$ cat src/rtl/risc_alu_pkg.sv
// Shared types for the multi-cycle EX-stage ALU: opcode and FSM state encodings
// plus opcode classification helpers.
package risc_alu_pkg;

    typedef enum logic [3:0] {
        ALU_ADD   = 4'b0000,
        ALU_SUB   = 4'b0001,
        ALU_AND   = 4'b0010,
        ALU_OR    = 4'b0011,
        ALU_SLL   = 4'b0100,
        ALU_SRL   = 4'b0101,
        ALU_XOR   = 4'b0110,
        ALU_SRA   = 4'b0111,
        ALU_SLT   = 4'b1000,
        ALU_SLTU  = 4'b1001,
        ALU_MUL   = 4'b1010,
        ALU_MULHU = 4'b1011,
        ALU_DIVU  = 4'b1100,
        ALU_REMU  = 4'b1101,
        ALU_DIV   = 4'b1110,
        ALU_REM   = 4'b1111
    } alu_op_e;

    typedef enum logic [1:0] {
        IDLE = 2'd0,
        CALC = 2'd1,
        FIN  = 2'd2
    } state_e;

    // 1010..1111 run through the iterative engine
    function automatic logic is_multicycle(alu_op_e op);
        return op[3] && (op[2] || op[1]);
    endfunction

    function automatic logic is_divide(alu_op_e op);
        return op[3] && op[2];
    endfunction

endpackage

$ cat src/rtl/risc_alu_if.sv
// Operand/result handshake bundle between the pipeline (master) and the ALU (slave).
interface risc_alu_if #(
    parameter int XLEN = 32
);
    import risc_alu_pkg::*;

    logic            flush;
    logic            in_valid;
    logic            in_ready;
    logic [XLEN-1:0] operandA;
    logic [XLEN-1:0] operandB;
    alu_op_e         alu_op;
    logic            out_valid;
    logic [XLEN-1:0] alu_out;
    logic            zero;
    logic            busy;

    modport master (
        output flush, in_valid, operandA, operandB, alu_op,
        input  in_ready, out_valid, alu_out, zero, busy
    );

    modport slave (
        input  flush, in_valid, operandA, operandB, alu_op,
        output in_ready, out_valid, alu_out, zero, busy
    );

endinterface

$ cat src/rtl/risc_alu_muldiv.sv
// Iterative shift-add multiplier / restoring divider, one bit per cycle.
// Optional signed DIV/REM when RISC_ALU_SIGNED_DIV_EN is defined.
module risc_alu_muldiv
    import risc_alu_pkg::*;
#(
    parameter int XLEN = 32,
    localparam int SHW = $clog2(XLEN)
) (
    input  logic            clk,
    input  logic            rst,
    input  logic            flush,
    input  logic            start,
    input  alu_op_e         op,
    input  logic [XLEN-1:0] a,
    input  logic [XLEN-1:0] b,
    output logic            done,
    output logic [XLEN-1:0] result
);

    localparam logic [SHW:0] CNT_ONE  = (SHW+1)'(1);
    localparam logic [SHW:0] CNT_LAST = (SHW+1)'(XLEN - 1);
    localparam logic [SHW:0] CNT_FULL = (SHW+1)'(XLEN);

    logic [SHW:0]    count_reg;
    logic            run_reg;
    logic            is_div_reg;
    alu_op_e         op_reg;
    logic [XLEN-1:0] acc_reg;   // product high half / partial remainder
    logic [XLEN-1:0] lsr_reg;   // multiplier shifting out / quotient shifting in
    logic [XLEN-1:0] opb_reg;   // multiplicand / divisor magnitude

    logic [XLEN-1:0] a_mag, b_mag;
    logic [XLEN-1:0] load_lsr, load_opb;
    logic            load_div;

`ifdef RISC_ALU_SIGNED_DIV_EN
    logic neg_q_reg, neg_r_reg;
    logic sgn_op, a_neg, b_neg;

    always_comb begin
        sgn_op = (op == ALU_DIV) || (op == ALU_REM);
        a_neg  = sgn_op && a[XLEN-1];
        b_neg  = sgn_op && b[XLEN-1];
        a_mag  = a_neg ? -a : a;
        b_mag  = b_neg ? -b : b;
    end
`else
    always_comb begin
        a_mag = a;
        b_mag = b;
    end
`endif

    always_comb begin
        load_div = is_divide(op);
        load_lsr = load_div ? a_mag : b;
        load_opb = load_div ? b_mag : a;
    end

    // One iteration step; on start it operates on the freshly loaded operands
    // so that XLEN steps complete one cycle before the result is consumed.
    logic [XLEN-1:0] src_acc, src_lsr, src_opb;
    logic            src_div;
    logic [XLEN:0]   mul_sum, div_shift;
    logic [XLEN-1:0] div_diff;
    logic            div_ge;
    logic [XLEN-1:0] step_acc, step_lsr;

    always_comb begin
        src_acc   = start ? '0 : acc_reg;
        src_lsr   = start ? load_lsr : lsr_reg;
        src_opb   = start ? load_opb : opb_reg;
        src_div   = start ? load_div : is_div_reg;
        mul_sum   = {1'b0, src_acc} + (src_lsr[0] ? {1'b0, src_opb} : '0);
        div_shift = {src_acc, src_lsr[XLEN-1]};
        div_ge    = div_shift >= {1'b0, src_opb};
        div_diff  = div_shift[XLEN-1:0] - src_opb;
        if (src_div) begin
            step_acc = div_ge ? div_diff : div_shift[XLEN-1:0];
            step_lsr = {src_lsr[XLEN-2:0], div_ge};
        end else begin
            step_acc = mul_sum[XLEN:1];
            step_lsr = {mul_sum[0], src_lsr[XLEN-1:1]};
        end
    end

    always_ff @(posedge clk) begin
        if (rst || flush) begin
            run_reg    <= 1'b0;
            count_reg  <= '0;
            is_div_reg <= 1'b0;
            op_reg     <= ALU_MUL;
            acc_reg    <= '0;
            lsr_reg    <= '0;
            opb_reg    <= '0;
`ifdef RISC_ALU_SIGNED_DIV_EN
            neg_q_reg  <= 1'b0;
            neg_r_reg  <= 1'b0;
`endif
        end else if (start) begin
            run_reg    <= 1'b1;
            count_reg  <= CNT_ONE;
            is_div_reg <= load_div;
            op_reg     <= op;
            acc_reg    <= step_acc;
            lsr_reg    <= step_lsr;
            opb_reg    <= load_opb;
`ifdef RISC_ALU_SIGNED_DIV_EN
            // a zero divisor keeps the all-ones quotient regardless of signs
            neg_q_reg  <= (a_neg ^ b_neg) && (b != '0);
            neg_r_reg  <= a_neg;
`endif
        end else if (run_reg) begin
            if (count_reg == CNT_FULL) begin
                run_reg   <= 1'b0;
                count_reg <= '0;
            end else begin
                acc_reg   <= step_acc;
                lsr_reg   <= step_lsr;
                count_reg <= count_reg + CNT_ONE;
            end
        end
    end

    // Final step happens at the coming edge; result is valid in the cycle after.
    assign done = run_reg && (count_reg == CNT_LAST);

    logic [XLEN-1:0] quo, rem;

    always_comb begin
        quo = lsr_reg;
        rem = acc_reg;
`ifdef RISC_ALU_SIGNED_DIV_EN
        if (neg_q_reg) quo = -lsr_reg;
        if (neg_r_reg) rem = -acc_reg;
`endif
        case (op_reg)
            ALU_MUL:            result = lsr_reg;
            ALU_MULHU:          result = acc_reg;
            ALU_DIVU, ALU_DIV:  result = quo;
            ALU_REMU, ALU_REM:  result = rem;
            default:            result = '0;
        endcase
    end

endmodule

$ cat src/rtl/risc_alu_mc.sv
// Registered EX-stage ALU with valid/ready input and iterative mul/div.
// Signed DIV/REM are enabled by defining RISC_ALU_SIGNED_DIV_EN.
module risc_alu_mc
    import risc_alu_pkg::*;
#(
    parameter int XLEN = 32
) (
    input  logic       clk,
    input  logic       rst,
    risc_alu_if.slave  bus
);

    localparam int SHW = $clog2(XLEN);

    state_e          state_reg;
    logic            in_ready_reg;
    logic            busy_reg;
    logic            out_valid_reg;
    logic [XLEN-1:0] alu_out_reg;
    logic            zero_reg;
    logic            zero_pend_reg;

    logic            accept;
    logic            start_mc;
    logic            operands_eq;
    logic [SHW-1:0]  shamt;
    logic [XLEN-1:0] sc_result;
    logic            md_done;
    logic [XLEN-1:0] md_result;

    assign accept      = bus.in_valid && in_ready_reg && !bus.flush;
    assign start_mc    = accept && is_multicycle(bus.alu_op);
    assign operands_eq = (bus.operandA == bus.operandB);
    assign shamt       = bus.operandB[SHW-1:0];

    always_comb begin
        sc_result = '0;
        case (bus.alu_op)
            ALU_ADD:  sc_result = bus.operandA + bus.operandB;
            ALU_SUB:  sc_result = bus.operandA - bus.operandB;
            ALU_AND:  sc_result = bus.operandA & bus.operandB;
            ALU_OR:   sc_result = bus.operandA | bus.operandB;
            ALU_SLL:  sc_result = bus.operandA << shamt;
            ALU_SRL:  sc_result = bus.operandA >> shamt;
            ALU_XOR:  sc_result = bus.operandA ^ bus.operandB;
            ALU_SRA:  sc_result = XLEN'($signed(bus.operandA) >>> shamt);
            ALU_SLT:  sc_result = {{(XLEN-1){1'b0}},
                                   $signed(bus.operandA) < $signed(bus.operandB)};
            ALU_SLTU: sc_result = {{(XLEN-1){1'b0}}, bus.operandA < bus.operandB};
            default:  sc_result = '0;
        endcase
    end

    risc_alu_muldiv #(
        .XLEN(XLEN)
    ) u_muldiv (
        .clk    (clk),
        .rst    (rst),
        .flush  (bus.flush),
        .start  (start_mc),
        .op     (bus.alu_op),
        .a      (bus.operandA),
        .b      (bus.operandB),
        .done   (md_done),
        .result (md_result)
    );

    always_ff @(posedge clk) begin
        if (rst) begin
            state_reg     <= IDLE;
            in_ready_reg  <= 1'b1;
            busy_reg      <= 1'b0;
            out_valid_reg <= 1'b0;
            alu_out_reg   <= '0;
            zero_reg      <= 1'b0;
            zero_pend_reg <= 1'b0;
        end else begin
            out_valid_reg <= 1'b0;
            if (bus.flush) begin
                // alu_out/zero keep their last delivered value
                state_reg    <= IDLE;
                in_ready_reg <= 1'b1;
                busy_reg     <= 1'b0;
            end else begin
                case (state_reg)
                    IDLE: begin
                        if (start_mc) begin
                            state_reg     <= CALC;
                            in_ready_reg  <= 1'b0;
                            busy_reg      <= 1'b1;
                            zero_pend_reg <= operands_eq;
                        end else if (accept) begin
                            alu_out_reg   <= sc_result;
                            zero_reg      <= operands_eq;
                            out_valid_reg <= 1'b1;
                        end
                    end
                    CALC: begin
                        if (md_done) state_reg <= FIN;
                    end
                    FIN: begin
                        alu_out_reg   <= md_result;
                        zero_reg      <= zero_pend_reg;
                        out_valid_reg <= 1'b1;
                        state_reg     <= IDLE;
                        in_ready_reg  <= 1'b1;
                        busy_reg      <= 1'b0;
                    end
                    default: state_reg <= IDLE;
                endcase
            end
        end
    end

    assign bus.in_ready  = in_ready_reg;
    assign bus.busy      = busy_reg;
    assign bus.out_valid = out_valid_reg;
    assign bus.alu_out   = alu_out_reg;
    assign bus.zero      = zero_reg;

endmodule

$ cat src/flat_wrapper.sv
// flat-port wrapper written by rule: the top's interface ports become plain ports
module risc_alu_mc_flat import risc_alu_pkg::*;
#(
    parameter int XLEN = 32
)
  (clk, rst, bus_flush, bus_in_valid, bus_operandA, bus_operandB, bus_alu_op, bus_in_ready, bus_out_valid, bus_alu_out, bus_zero, bus_busy);
  risc_alu_if #(.XLEN(XLEN)) bus_i ();
  input  logic clk;
  input  logic rst;
  input wire logic [$bits(bus_i.flush)-1:0] bus_flush;
  input wire logic [$bits(bus_i.in_valid)-1:0] bus_in_valid;
  input wire logic [$bits(bus_i.operandA)-1:0] bus_operandA;
  input wire logic [$bits(bus_i.operandB)-1:0] bus_operandB;
  input wire logic [$bits(bus_i.alu_op)-1:0] bus_alu_op;
  output wire logic [$bits(bus_i.in_ready)-1:0] bus_in_ready;
  output wire logic [$bits(bus_i.out_valid)-1:0] bus_out_valid;
  output wire logic [$bits(bus_i.alu_out)-1:0] bus_alu_out;
  output wire logic [$bits(bus_i.zero)-1:0] bus_zero;
  output wire logic [$bits(bus_i.busy)-1:0] bus_busy;
  assign bus_i.flush = bus_flush;
  assign bus_i.in_valid = bus_in_valid;
  assign bus_i.operandA = bus_operandA;
  assign bus_i.operandB = bus_operandB;
  assign bus_i.alu_op = bus_alu_op;
  assign bus_in_ready = bus_i.in_ready;
  assign bus_out_valid = bus_i.out_valid;
  assign bus_alu_out = bus_i.alu_out;
  assign bus_zero = bus_i.zero;
  assign bus_busy = bus_i.busy;
  risc_alu_mc #(.XLEN(XLEN)) u_core (.clk(clk), .rst(rst), .bus(bus_i));
endmodule
$ cat config.mk
export PLATFORM = ihp-sg13g2
export DESIGN_NAME = risc_alu_mc_flat
export DESIGN_NICKNAME = d
export VERILOG_FILES = /design/src/rtl/risc_alu_pkg.sv /design/src/rtl/risc_alu_if.sv /design/src/rtl/risc_alu_muldiv.sv /design/src/rtl/risc_alu_mc.sv /design/src/flat_wrapper.sv
export SDC_FILE = /design/constraint.sdc
export NUM_CORES = 1
export LEC_CHECK = 0
export BUFFER_PORTS_ARGS = -buffer_cell sg13g2_buf_2
export CORE_ASPECT_RATIO = 0.75
export CORE_MARGIN = 20
export CORE_UTILIZATION = 24
export DETAILED_ROUTE_END_ITERATION = 16
export HOLD_SLACK_MARGIN = 0.03
export SKIP_CTS_REPAIR_TIMING = 1
export SYNTH_ARGS = -nofsm -noshare
export SYNTH_HDL_FRONTEND = slang
export SYNTH_SLANG_ARGS = --single-unit
$ cat constraint.sdc
create_clock -name clk -period 3.85 [get_ports clk]
set_input_delay 0.385 -clock clk [delete_from_list [all_inputs] [get_ports clk]]
set_output_delay 0.385 -clock clk [all_outputs]
set_load 0.02 [all_outputs]
Word level (Yosys, flattened, before mapping)
Cells that the tools add are included.
{"block": "word_totals", "wordCells": 117, "inputBits": 72, "regBits": 147}
{"block": "classes", "n_eq_ne": 25, "shifts": 3, "n_lt_le_gt_ge": 3, "n_bitwise": 4, "n_reduce_logical": 22, "addsub": 5, "n_mux": 40}
{"op": "$mux W32", "n": 17}
{"op": "$pmux W32 S10", "n": 1}
{"op": "$pmux W32 S2", "n": 2}
{"op": "$lt A32 B32 Y1", "n": 2}
{"op": "$sub A32 B32 Y32", "n": 2}
{"op": "$add A32 B32 Y33", "n": 1}
{"op": "$ge A33 B32 Y1", "n": 1}
{"op": "$add A32 B32 Y32", "n": 1}
{"op": "$and A32 B32 Y32", "n": 1}
{"op": "$eq A32 B32 Y1", "n": 1}
{"op": "$eq A4 B4 Y1 const B", "n": 8}
{"op": "$or A32 B32 Y32", "n": 1}
{"op": "$shl A32 B5 Y32", "n": 1}
{"op": "$shr A32 B5 Y32", "n": 1}
{"op": "$sshr A32 B5 Y32", "n": 1}
{"op": "$xor A32 B32 Y32", "n": 1}
{"op": "$eq A4 B3 Y1 const B", "n": 4}
{"op": "$mux W1", "n": 12}
{"op": "$eq A4 B2 Y1 const B", "n": 2}
{"op": "$pmux W1 S2", "n": 4}
{"op": "$add A6 B1 Y6 const B", "n": 1}
{"op": "$eq A6 B5 Y1 const B", "n": 1}
{"op": "$eq A6 B6 Y1 const B", "n": 1}
{"op": "$logic_and A1 B1 Y1", "n": 6}
{"op": "19 further kinds", "n": 29}

Depth between registers and ports, before layout
Gate-level depths: netlist of the first run.
{"block": "logic_depth", "depth_word": 10, "ltp_mapped": 26}

Cells and area by module
Synthesis of the first run repeated with hierarchy kept, for this count alone.
{"block": "unflattened", "cells_unflattened": 3663, "hier_area_um2": 41621.6}
{"mod": "risc_alu_muldiv", "instances": 1, "area_per_inst_um2": 22751.4, "seq_area_each_um2": 5290.8, "cells_each": 1913}
{"mod": "risc_alu_mc", "instances": 1, "area_per_inst_um2": 18870.2, "seq_area_each_um2": 1910.6, "cells_each": 1750}

Least setup slack after synthesis of the first run
OpenSTA, ideal clock, no wires.
{"block": "synth_path", "path_type": "input port to flip-flop", "start": "in bus_alu_op[1]", "end": "reg u_core.u_muldiv.acc_reg[10]", "path_buffers": 8, "path_slack_ns": 0.828, "setup_ns": 0.138, "path_stages": 25, "required_time_ns": 3.712, "t_arrival_ns": 2.883, "path_cell_list": "buf_8 -> o21ai_1 -> buf_4 -> or2_2 -> buf_8 -> a21oi_2 -> a21o_2 -> buf_8 -> and2_2 -> or3_1 -> buf_4 -> or4_1 -> a21o_1 -> a21oi_2 -> o21ai_1 -> nand3_1 -> and4_1 -> buf_4 -> nor3_2 -> a221oi_1 -> buf_8 -> buf_16 -> a21o_1 -> nand3_1 -> a221oi_1"}
{"block": "synth_via", "elab_chain_cells": 10, "elab_cells_between_ends": 19}
{"element": "start, declared", "line": "flat_wrapper.sv:14", "source": "input wire logic [$bits(bus_i.alu_op)-1:0] bus_alu_op;"}
{"element": "$logic_or A1 B1 Y1 *", "line": "risc_alu_pkg.sv:32", "source": "return op[3] && (op[2] || op[1]);"}
{"element": "$logic_and A1 B1 Y1 *", "line": "risc_alu_pkg.sv:32"}
{"element": "$logic_and A1 B1 Y1 *", "line": "risc_alu_mc.sv:32", "source": "assign start_mc = accept && is_multicycle(bus.alu_op);"}
{"element": "$mux W32 (on tied branches)"}
{"element": "$mux W32, or another cell as far along", "line": "risc_alu_muldiv.sv:74", "source": "mul_sum = {1'b0, src_acc} + (src_lsr[0] ? {1'b0, src_opb} : '0);"}
{"element": "$add A32 B32 Y33 or $mux W32 (tied branches)", "line": "risc_alu_muldiv.sv:74, risc_alu_muldiv.sv:79"}
{"element": "$mux W32", "line": "risc_alu_muldiv.sv:78", "source": "if (src_div) begin"}
{"element": "$mux W32", "line": "risc_alu_muldiv.sv:114", "source": "if (count_reg == CNT_FULL) begin"}
{"element": "$mux W32", "line": "risc_alu_muldiv.sv:113", "source": "end else if (run_reg) begin"}
{"element": "$mux W32", "line": "risc_alu_muldiv.sv:100", "source": "end else if (start) begin"}
{"element": "end signal, assigned", "line": "risc_alu_muldiv.sv:105", "source": "acc_reg <= step_acc;"}
{"element": "end signal, assigned", "line": "risc_alu_muldiv.sv:118", "source": "acc_reg <= step_acc;"}
{"element": "end, declared", "line": "risc_alu_muldiv.sv:28", "source": "logic [XLEN-1:0] acc_reg;"}
Every way passes the cells marked *; elsewhere a longest branch is shown, timed or not. The select of a mux whose other input is x is not followed.
A chain may end at the register's enable or synchronous reset.

Worst setup path after layout of the first run
{"block": "layout_path", "start": "reg u_core.in_ready_reg, in the netlist u_core.bus.in_ready", "end": "reg u_core.u_muldiv.acc_reg[28]"}
{"block": "layout_via", "elab_chain_cells": 10, "elab_cells_between_ends": 19}
{"element": "start, declared", "line": "risc_alu_mc.sv:16", "source": "logic in_ready_reg;"}
{"element": "start signal, assigned", "line": "risc_alu_mc.sv:71", "source": "in_ready_reg <= 1'b1;"}
{"element": "start signal, assigned", "line": "risc_alu_mc.sv:82", "source": "in_ready_reg <= 1'b1;"}
{"element": "start signal, assigned", "line": "risc_alu_mc.sv:89", "source": "in_ready_reg <= 1'b0;"}
{"element": "$logic_and A1 B1 Y1 * (2 in a row)", "line": "risc_alu_mc.sv:31", "source": "assign accept = bus.in_valid && in_ready_reg && !bus.flush;"}
{"element": "$logic_and A1 B1 Y1 *", "line": "risc_alu_mc.sv:32"}
{"element": "$mux W32 (on tied branches)"}
{"element": "$mux W32, or another cell as far along", "line": "risc_alu_muldiv.sv:74"}
{"element": "$add A32 B32 Y33 or $mux W32 (tied branches)", "line": "risc_alu_muldiv.sv:74, risc_alu_muldiv.sv:79"}
{"element": "$mux W32", "line": "risc_alu_muldiv.sv:78"}
{"element": "$mux W32", "line": "risc_alu_muldiv.sv:114"}
{"element": "$mux W32", "line": "risc_alu_muldiv.sv:113"}
{"element": "$mux W32", "line": "risc_alu_muldiv.sv:100"}
Marks and branches as above.

==> reports/results.tsv, run 1 <==
metric	value	unit
status	complete, but fails checks	
failing checks	max-fanout violations	
r2r worst-path depth	21	
pwr/cell area	145	nW/um2
DP Worst Slack	-119	ps
Vias per Instance	6.91	
die height	393	um
PortBufs	107	
ys flop type	dfrbpq_1	
CP delay by family, top	simple AND/OR/NAND/NOR gates	
WP buf/inv	5	
Critical Path Fanout Max	8	
Syn Std Cell Area	39800	um2
RSZ-0062 raised after global routing	false	
largest net degree at the start of global routing	17	
wl on Metal2	51700	um
Least-Margin Pin Slew	704	ps
max-fanout violation count	1	
final setup vio count	0	
synth cell count leaders	432 x nor2_1, 412 x nand2_1, 404 x a21oi_1, 365 x o21ai_1, 348 x buf_1	
Metal4 Routed Length	6950	um
final hold slack	275	ps
Sink Count	147	
post-route minimum period	3640	ps
period utilisation layout	94.4	%
crit path max-delay cell type	a221oi_1	
cell taking the most area after synthesis	dfrbpq_1	
most numerous cell in the Yosys netlist	nor2_1	
initial DRC count	1853	
Ports	108	
cts bufs inserted	49	
area grow syn2layout	7.65	%
max incr delay on CP	300	ps
Max-Cap Viols	0	
share of layout cells above drive strength 1	5.93	%
Rel. slew slack	71.9	%
post-synthesis sequential area ratio	18.1	%
Starting Density	24.4	%
Critical Path RT	4040	ps
top sig layer	Metal5	
# Taps	0	
Critical Path Start Type	register	
first-pass GRT wire length	194000	um
GRT overflow	0	
ranking of synthesized cells by area	dfrbpq_1 18%, a21oi_1 9.2%, o21ai_1 8.3%, nor2_1 7.9%, nand2_1 7.5%	
gpl congestion	0.584	
Final Max Slew Viols	0	
reg-to-reg critical path startpoint	u_core.bus.in_ready	
number of core rows	92	
fmax	0.275	GHz
WL Metal3	72600	um
Skew-Pair Late Insertion Delay	310	ps
Hold Fails Final Rpt	0	
FILL cells	11600	
post-synth top area share	18.1	%
unique cell type count in the Yosys netlist	44	
synth warn	1	
CP Cell Sequence	nand3b_1 -> buf_1 -> nor2_2 -> buf_2 -> mux2_1 -> and2_1 -> nor4_1 -> a22oi_1 -> nor2b_1 -> o21ai_1 -> inv_1 -> o21ai_1 -> nand3_1 -> and4_1 -> nor3_2 -> a221oi_1 -> buf_1 -> buf_1 -> a221oi_1 -> nor3_1 -> nand2b_1	
RR Endpoint	u_core.u_muldiv.acc_reg[28]	
static leakage	7660	nW
clk buf depth	3	
crit end category	register	
GRT Resource Usage Total	8.42	%
number of global-route vias before repair	25800	
critical path's most frequent cell	buf_1	
DRT Pass-1 Iters	7	
Crit path depth	21	
r2r setup slk	210	ps
layout net count	3857	
Power, Total	6.20	mW
CTS Root Buffer Type	buf_16	
clk_skew	13.2	ps
class of the worst hold path	in2reg	
hpwl dp	112000	um
final core occ	26.2	%
clock-pin slew on the worst setup and hold paths	20	ps
Synth Area per Inst	11.2	um2
die width	510	um
Routed Antenna Nets	0	
WL/cell	35.2	um
core box area	163000	um2
routed via count	26200	
Yosys reg bits	147	
CP startpoint	u_core.bus.in_ready	
die area	200000	um2
deepest level of the CTS H-tree	5	
CP arrival	3820	ps
Critical Path End	u_core.u_muldiv.acc_reg[28]	
maximum vdd drop	0.0122	V
final WL	134000	um
initial antenna violation count	0	
final setup margin	215	ps
CTS tree	done	
kind of critical path	reg2reg	
drt drc	0	
synthesized instance count	3555	
==> kinds of logic (layout without fill, tap and decap cells) <==
group,Yosys count,in the layout,synth area share [%]
DFF,147,147,18.1
xor gates and xnor gates,135,135,4.92
muxes,151,151,7.08
AOI/OAI and AO/OA,1057,1057,26.6
and+or+nand+nor,1466,1466,30.7
other,1,148,0.0182
buffers and inverters,598,693,12.6
==> cell type report <==
class | count | area, um2 | share of cell area, %
Multi-Input combinational cell | 2809 | 27600 | 64.4
Sequential cell | 147 | 7200 | 16.8
Timing Repair Buffer | 502 | 3980 | 9.28
Clock buffer | 49 | 2220 | 5.18
Tie cell | 147 | 1070 | 2.49
Inverter | 129 | 713 | 1.66
Clock inverter | 13 | 70.8 | 0.165
Antenna cell | 1 | 5.44 | 0.0127
==> power breakdown <==
part | switching [mW] | total, mW | internal (mW)
logic | 0.959 | 1.47 | 0.511
clock network | 0.742 | 2.60 | 1.85
registers | 0.0204 | 2.13 | 2.11
==> layer usage <==
| metal | vias to the layer above | global-route usage (%) |
|---|---|---|
| Metal5 | - | 0.402 |
| Metal2 | 12300 | 16.0 |
| Metal3 | 1224 | 16.9 |
| Metal4 | 118 | 0.153 |
| Metal1 | 12600 | - |
==> per-stage QoR <==
step,setup TNS [ps],instance area (um2),std cells
final,0,42900,3797
after floorplan,0,40900,3701
after global placement,-316,40600,3733
after CTS,0,42900,3795
after global routing,0,42900,3796
after detailed placement,-775,40600,3733
==> worst min path at each step <==
stage | startpoint | end | cells past startpoint
6_report | rst | u_core.bus.alu_out[3] | 2
2_1_floorplan | u_core.u_muldiv.op_reg[2] | u_core.u_muldiv.op_reg[2] | 2
3_5_place_dp | u_core.u_muldiv.op_reg[2] | u_core.u_muldiv.op_reg[2] | 2
5_1_grt | rst | u_core.bus.alu_out[3] | 2
3_3_place_gp | u_core.u_muldiv.op_reg[2] | u_core.u_muldiv.op_reg[2] | 2
4_1_cts | rst | u_core.bus.alu_out[25] | 2
==> placed cells by master (no fill, tap or decap), types with 6 or more instances in the layout <==
cell type	netlist	layout
inv_1	123	136
or3_1	14	14
inv_2	6	6
or2_1	40	40
nor3_1	95	95
nor4_1	32	32
xnor2_1	92	92
a21o_1	59	59
nand4_1	38	38
nor2b_1	37	37
a21oi_1	404	404
a221oi_1	94	94
a22oi_1	126	126
and3_1	25	25
buf_1	348	364
buf_2	60	131
dfrbpq_1	147	147
or4_1	6	6
o21ai_1	365	365
mux2_1	146	146
nor2_1	432	432
and2_1	93	93
nand3b_1	12	12
nand3_1	130	130
nand2_1	412	412
tiehi	1	147
xor2_1	43	43
a21oi_2	6	6
nand2b_1	73	73
nor3_2	6	6
buf_16	2	49
No activity file was read; power rests on OpenSTA's default activity.
==> run 2, diff against run 1 <==
--- a/config.mk
+++ b/config.mk
@@ -11,4 +11,6 @@
 export CORE_UTILIZATION = 24
+export CTS_CLUSTER_DIAMETER = 80
 export DETAILED_ROUTE_END_ITERATION = 16
 export HOLD_SLACK_MARGIN = 0.03
+export PLACE_DENSITY_LB_ADDON = 0.2
 export SKIP_CTS_REPAIR_TIMING = 1
==> constraint.sdc (replaced) <==
create_clock -name clk -period 3.85 [get_ports clk]
set_input_delay 0.1925 -clock clk [delete_from_list [all_inputs] [get_ports clk]]
set_output_delay 0.1925 -clock clk [all_outputs]
set_load 0.02 [all_outputs]
==> run 2 against run 1 <==
  * The flow still finishes with violations (max-fanout violations)
  * Worst setup slack improved by 180 ps
  * Critical path depth decreased by 1
  * Clock power about the same
  * Power increased by 0.67%
==> reports/results.tsv, run 2 (synthesis results as in run 1) <==
metric	value	unit	change
# Taps	0		unchanged
failing checks	max-fanout violations		
total negative setup slack	0	ps	unchanged
clk_skew	14.5	ps	+1.31 ps
largest net degree at the start of global routing	17		unchanged
Least-Margin Pin Slew	624	ps	-79.6 ps
# diodes	0		-1
Critical Path RT	4010	ps	-30 ps
post-route minimum period	3450	ps	-180 ps
kind of critical path	reg2reg		
layout net count	3896		+1.0%
CTS tree	done		
maximum vdd drop	0.00881	V	-28%
initial DRC count	1439		-22%
first-pass GRT wire length	210000	um	+8.2%
Multi-input gate area	27600	um2	unchanged
Rel. slew slack	75.1	%	+3.2 points
clock-pin slew on the worst setup and hold paths	20	ps	about the same
Vias per Instance	6.67		-3.4%
fmax	0.289	GHz	+5.2%
max incr delay on CP	240	ps	-60 ps
Skew-Pair Late Insertion Delay	310	ps	about the same
share of layout cells above drive strength 1	5.89	%	-0.034 points
gpl congestion	0.574		-1.6%
Max-Cap Viols	0		unchanged
hpwl dp	126000	um	+13%
commonest non-fill, non-tap cell in the layout	nor2_1		
die height	393	um	unchanged
die width	510	um	unchanged
Final Max Slew Viols	0		unchanged
class of the worst hold path	in2reg		
crit path max-delay cell type	a221oi_1		
CP Cell Sequence	nand3b_1 -> buf_2 -> or2_2 -> buf_2 -> a21o_2 -> and2_2 -> or3_1 -> or4_1 -> a21o_1 -> a21oi_2 -> o21ai_1 -> nand3_1 -> and4_1 -> nor3_2 -> a221oi_1 -> buf_1 -> buf_1 -> a221oi_1 -> a21o_1 -> o21ai_1		
core box area	163000	um2	unchanged
deepest level of the CTS H-tree	5		unchanged
register area	7200	um2	unchanged
area grow syn2layout	8.33	%	
final WL	148000	um	+11%
Hold Fails Final Rpt	0		unchanged
final setup vio count	0		unchanged
GRT Resource Usage Total	9.39	%	+0.97 points
status	complete, but fails checks		
die area	200000	um2	unchanged
pwr/cell area	145	nW/um2	about the same
routed via count	25600		-2.4%
static leakage	7600	nW	-0.77%
commonest cells after routing, fill and taps aside	432 x nor2_1, 412 x nand2_1, 404 x a21oi_1, 401 x buf_1, 365 x o21ai_1		
Critical Path Start Type	register		
CP delay by family, top	simple AND/OR/NAND/NOR gates		
CP arrival	3620	ps	-200 ps
crit end category	register		
WP buf/inv	4		-1
WL/cell	38.7	um	+9.8%
Sink Count	147		unchanged
max-fanout violation count	1		unchanged
clk buf depth	3		unchanged
Critical Path Fanout Max	8		unchanged
Starting Density	24.4	%	unchanged
DRT Pass-1 Iters	5		-2
number of core rows	92		unchanged
Ports	108		unchanged
final hold slack	288	ps	+13.2 ps
GRT overflow	0		unchanged
FILL cells	11800		+1.7%
drt drc	0		unchanged
cts bufs inserted	49		unchanged
initial antenna violation count	0		unchanged
period utilisation layout	89.7	%	-4.7 points
CTS Root Buffer Type	buf_16		
PortBufs	107		unchanged
Routed Antenna Nets	0		unchanged
number of global-route vias before repair	26400		+2.2%
RSZ-0062 raised after global routing	false		
-- run 2: metal layers --
layer | wire [um] | up-vias | global-route usage [%] | part of all wire, %
Metal5 | 1770 | - | 0.339 | 1.2
Metal4 | 3410 | 63 | 0.0372 | 2.3
Metal3 | 83600 | 608 | 19.4 | 56
Metal2 | 59600 | 12200 | 17.4 | 40
Metal1 | - | 12700 | - | -
-- run 2: worst min-delay path, delay by kind of cell --
family,cells,cell delay (ps)
buf+inv,1,80
simple gates,2,270
-- run 2: area by class of cell --
cell class	instances	area share (%)
multi-input cells	2809	64.0
clock buffers	49	5.15
flip-flops and latches	147	16.7
repair buffers	541	9.86
tie cells	147	2.47
clock inverters	13	0.164
inverters	129	1.65
-- run 2: where the power goes --
group	internal [mW]	total [mW]	switching, mW
combinational	0.516	1.51	0.996
clock	1.85	2.60	0.739
sequential	2.11	2.13	0.0229
total	4.48	6.24	1.76
-- run 2: final timing paths --
check | from | end | slack [ps] | depth (start not counted)
max reg2reg | u_core.bus.in_ready | u_core.u_muldiv.acc_reg[25] | 400 | 20
min reg2reg | u_core.bus.alu_out[15] | u_core.bus.alu_out[15] | 300 | 2
max | u_core.bus.in_ready | u_core.u_muldiv.acc_reg[25] | 400 | 20
min | bus_flush | u_core.u_muldiv.is_div_reg | 290 | 3
-- run 2: metrics by stage --
stage	utilization, %	power (mW)	worst slack [ps]	std cells	cell area [um2]
after floorplan	-	3.19	1000	3701	40900
after global placement	25.0	3.62	82.6	3772	40800
after detailed placement	25.0	3.61	14.6	3772	40800
after CTS	26.4	6.22	325	3834	43100
after global routing	26.4	6.47	4.77	3835	43100
final	26.4	6.24	395	3835	43100
==> run 3, diff against run 2 <==
Settings changed: BUFFER_PORTS_ARGS -buffer_cell sg13g2_buf_2 to unset, DONT_BUFFER_PORTS set to 1.
==> run 3 against run 2 <==
  * The flow still finishes with violations (max-fanout violations)
  * Fmax down 3.3%
  * Routed wire length shrank 1.6%
  * Sequential share of layout area rose by 0.73 points
==> reports/results.tsv, run 3 (synthesis results as in run 1) <==
metric	value	unit	change
max incr delay on CP	260	ps	+20 ps
Routed Antenna Nets	0		unchanged
Critical Path Start Type	register		
deepest level of the CTS H-tree	5		unchanged
CTS tree	done		
Ports	108		unchanged
r2r setup slk	280	ps	-120 ps
share of layout cells above drive strength 1	3.47	%	-2.4 points
final setup margin	277	ps	-118 ps
commonest non-fill, non-tap cell in the layout	nor2_1		
HP Start	bus_alu_op[0]		
Final Max Slew Viols	0		unchanged
Sw Ratio	26.7	%	-1.4 points
routed via count	24900		-2.7%
maximum vdd drop	0.00652	V	-26%
Sink Count	147		unchanged
class of the worst hold path	in2reg		
Hold Fails Final Rpt	0		unchanged
reg-to-reg critical path startpoint	u_core.bus.in_ready		
period utilisation layout	92.8	%	+3.1 points
final WL	146000	um	-1.6%
PortBufs	0		-100%
status	complete, but fails checks		
largest net degree at the start of global routing	79		+62
Internal	4.43	mW	-1.2%
GRT overflow	0		unchanged
CTS Root Buffer Type	buf_16		
clock share of power	43.1	%	+1.5 points
Starting Density	24.4	%	unchanged
initial DRC count	1364		-5.2%
r2r worst-path depth	21		+5.0%
fmax	0.280	GHz	-3.3%
total negative setup slack	0	ps	unchanged
CP delay by family, top	buffers and inverters		
drt drc	0		unchanged
RSZ-0062 raised after global routing	true		
Least-Margin Pin Slew	601	ps	-22.5 ps
clk buf depth	3		unchanged
number of global-route vias before repair	25500		-3.2%
area grow syn2layout	3.82	%	
Vias per Instance	6.91		+3.6%
static leakage	7710	nW	+1.5%
layout net count	3665		-5.9%
GRT Resource Usage Total	9.20	%	-0.19 points
CP Cell Sequence	nand3b_1 -> buf_4 -> or2_2 -> buf_2 -> buf_1 -> buf_1 -> buf_1 -> a21o_1 -> a22oi_1 -> nand3_1 -> nor3_1 -> o21ai_1 -> nand3_1 -> and4_1 -> o21ai_1 -> a221oi_1 -> buf_2 -> buf_2 -> a21o_1 -> nand3_1 -> a221oi_1		
Non-Filler Instances	3605		-6.0%
Gate power share	21.4	%	-2.8 points
# Taps	0		unchanged
core box area	163000	um2	unchanged
DRT Pass-1 Iters	5		unchanged
pwr/cell area	146	nW/um2	+1.1%
Critical Path RT	4020	ps	about the same
hpwl dp	120000	um	-4.5%
Rel. slew slack	76.0	%	+0.90 points
Skew-Pair Late Insertion Delay	310	ps	about the same
crit path max-delay cell type	dfrbpq_1		
WL/cell	40.5	um	+4.6%
cts bufs inserted	49		unchanged
max-fanout violation count	2		+1
final hold slack	92.9	ps	-195 ps
kind of critical path	reg2reg		
crit end category	register		
clk_skew	15.1	ps	+0.576 ps
WP buf/inv	7		+3
first-pass GRT wire length	205000	um	-2.3%
commonest cells after routing, fill and taps aside	432 x nor2_1, 412 x nand2_1, 403 x a21oi_1, 365 x o21ai_1, 268 x buf_1		
final setup vio count	0		unchanged
gpl congestion	0.532		-7.4%
RR Endpoint	u_core.u_muldiv.acc_reg[10]		
DP Worst Slack	278	ps	+263 ps
die width	510	um	unchanged
Hold EP	u_core.bus.alu_out[0]		
post-route minimum period	3570	ps	+118 ps
die area	200000	um2	unchanged
hold path depth	2		-1
Metal3 usage	19.5	%	+0.063 points
clock-pin slew on the worst setup and hold paths	20	ps	about the same
Post-Place Cells	3536		-6.3%
Max-Cap Viols	0		unchanged
failing checks	max-fanout violations		
Metal2 usage	16.3	%	-1.1 points
number of core rows	92		unchanged
Psw	1.62	mW	-7.9%
grt peak-use layer	Metal3		
global-route Metal4 utilization	0.145	%	+0.11 points
die height	393	um	unchanged
Critical Path Fanout Max	8		unchanged
CP arrival	3740	ps	+120 ps
initial antenna violation count	0		unchanged
sequential share of power	35.5	%	+1.4 points
[run 3: cell types whose count changed in the layout (fill, tap and decap cells not counted), sizes merged]
cell	previous run	this run
antennanp	0	1
dlygate4sd3	1	5
buf	589	354
[run 3: cell type report]
type                    instances  area, um2
diodes                          1       5.44
clock buffers                  49       2220
clock inverters                13       70.8
fillers                     11700     122000
inverters                     129        713
multi-input cells            2809      27600
flip-flops and latches        147       7200
tie cells                     147       1070
repair buffers                310       2450
[run 3: per-stage QoR]
stage / utilization (%) / total power [mW] / area, um2
global placement: 23.8 / 3.42 / 38900
detailed placement: 23.8 / 3.41 / 38900
floorplan: - / 3.19 / 40900
finish: 25.3 / 6.05 / 41400
CTS: 25.2 / 6.03 / 41200
global route: 25.3 / 6.26 / 41300
[run 3: worst max-delay path by stage]
stage,slack (ps),startpoint,depth (start not counted),end
after floorplan,1000,u_core.bus.in_ready,23,u_core.u_muldiv.acc_reg[10]
after global placement,300,u_core.bus.in_ready,21,u_core.u_muldiv.acc_reg[31]
after detailed placement,280,u_core.bus.in_ready,21,u_core.u_muldiv.acc_reg[28]
after CTS,170,u_core.bus.in_ready,21,u_core.u_muldiv.acc_reg[14]
after global routing,-9,u_core.bus.in_ready,21,u_core.u_muldiv.acc_reg[23]
final,280,u_core.bus.in_ready,21,u_core.u_muldiv.acc_reg[10]
[run 3: power by group through the flow]
stage	logic (mW)	registers (mW)	clock network, mW
2_1_floorplan	1.05	2.14	0
3_3_place_gp	1.26	2.16	0
3_5_place_dp	1.25	2.16	0
4_1_cts	1.26	2.15	2.63
5_1_grt	1.41	2.15	2.70
6_report	1.30	2.15	2.61
[run 3: layer usage]
| layer | wire length, um | part of all wire (%) | vias up |
|---|---|---|---|
| Metal5 | 1950 | 1.3 | - |
| Metal4 | 3890 | 2.7 | 51 |
| Metal2 | 56600 | 39 | 11900 |
| Metal3 | 83500 | 57 | 699 |
| Metal1 | - | - | 12200 |
[run 3: worst reg2reg max path: cells and delay by family (launching register included)]
family                 cells  stage delay, ps
AOI/OAI and AO/OA          7             860
and+or+nand+nor            7            1080
buffers and inverters      7            1220
DFF                        1             260
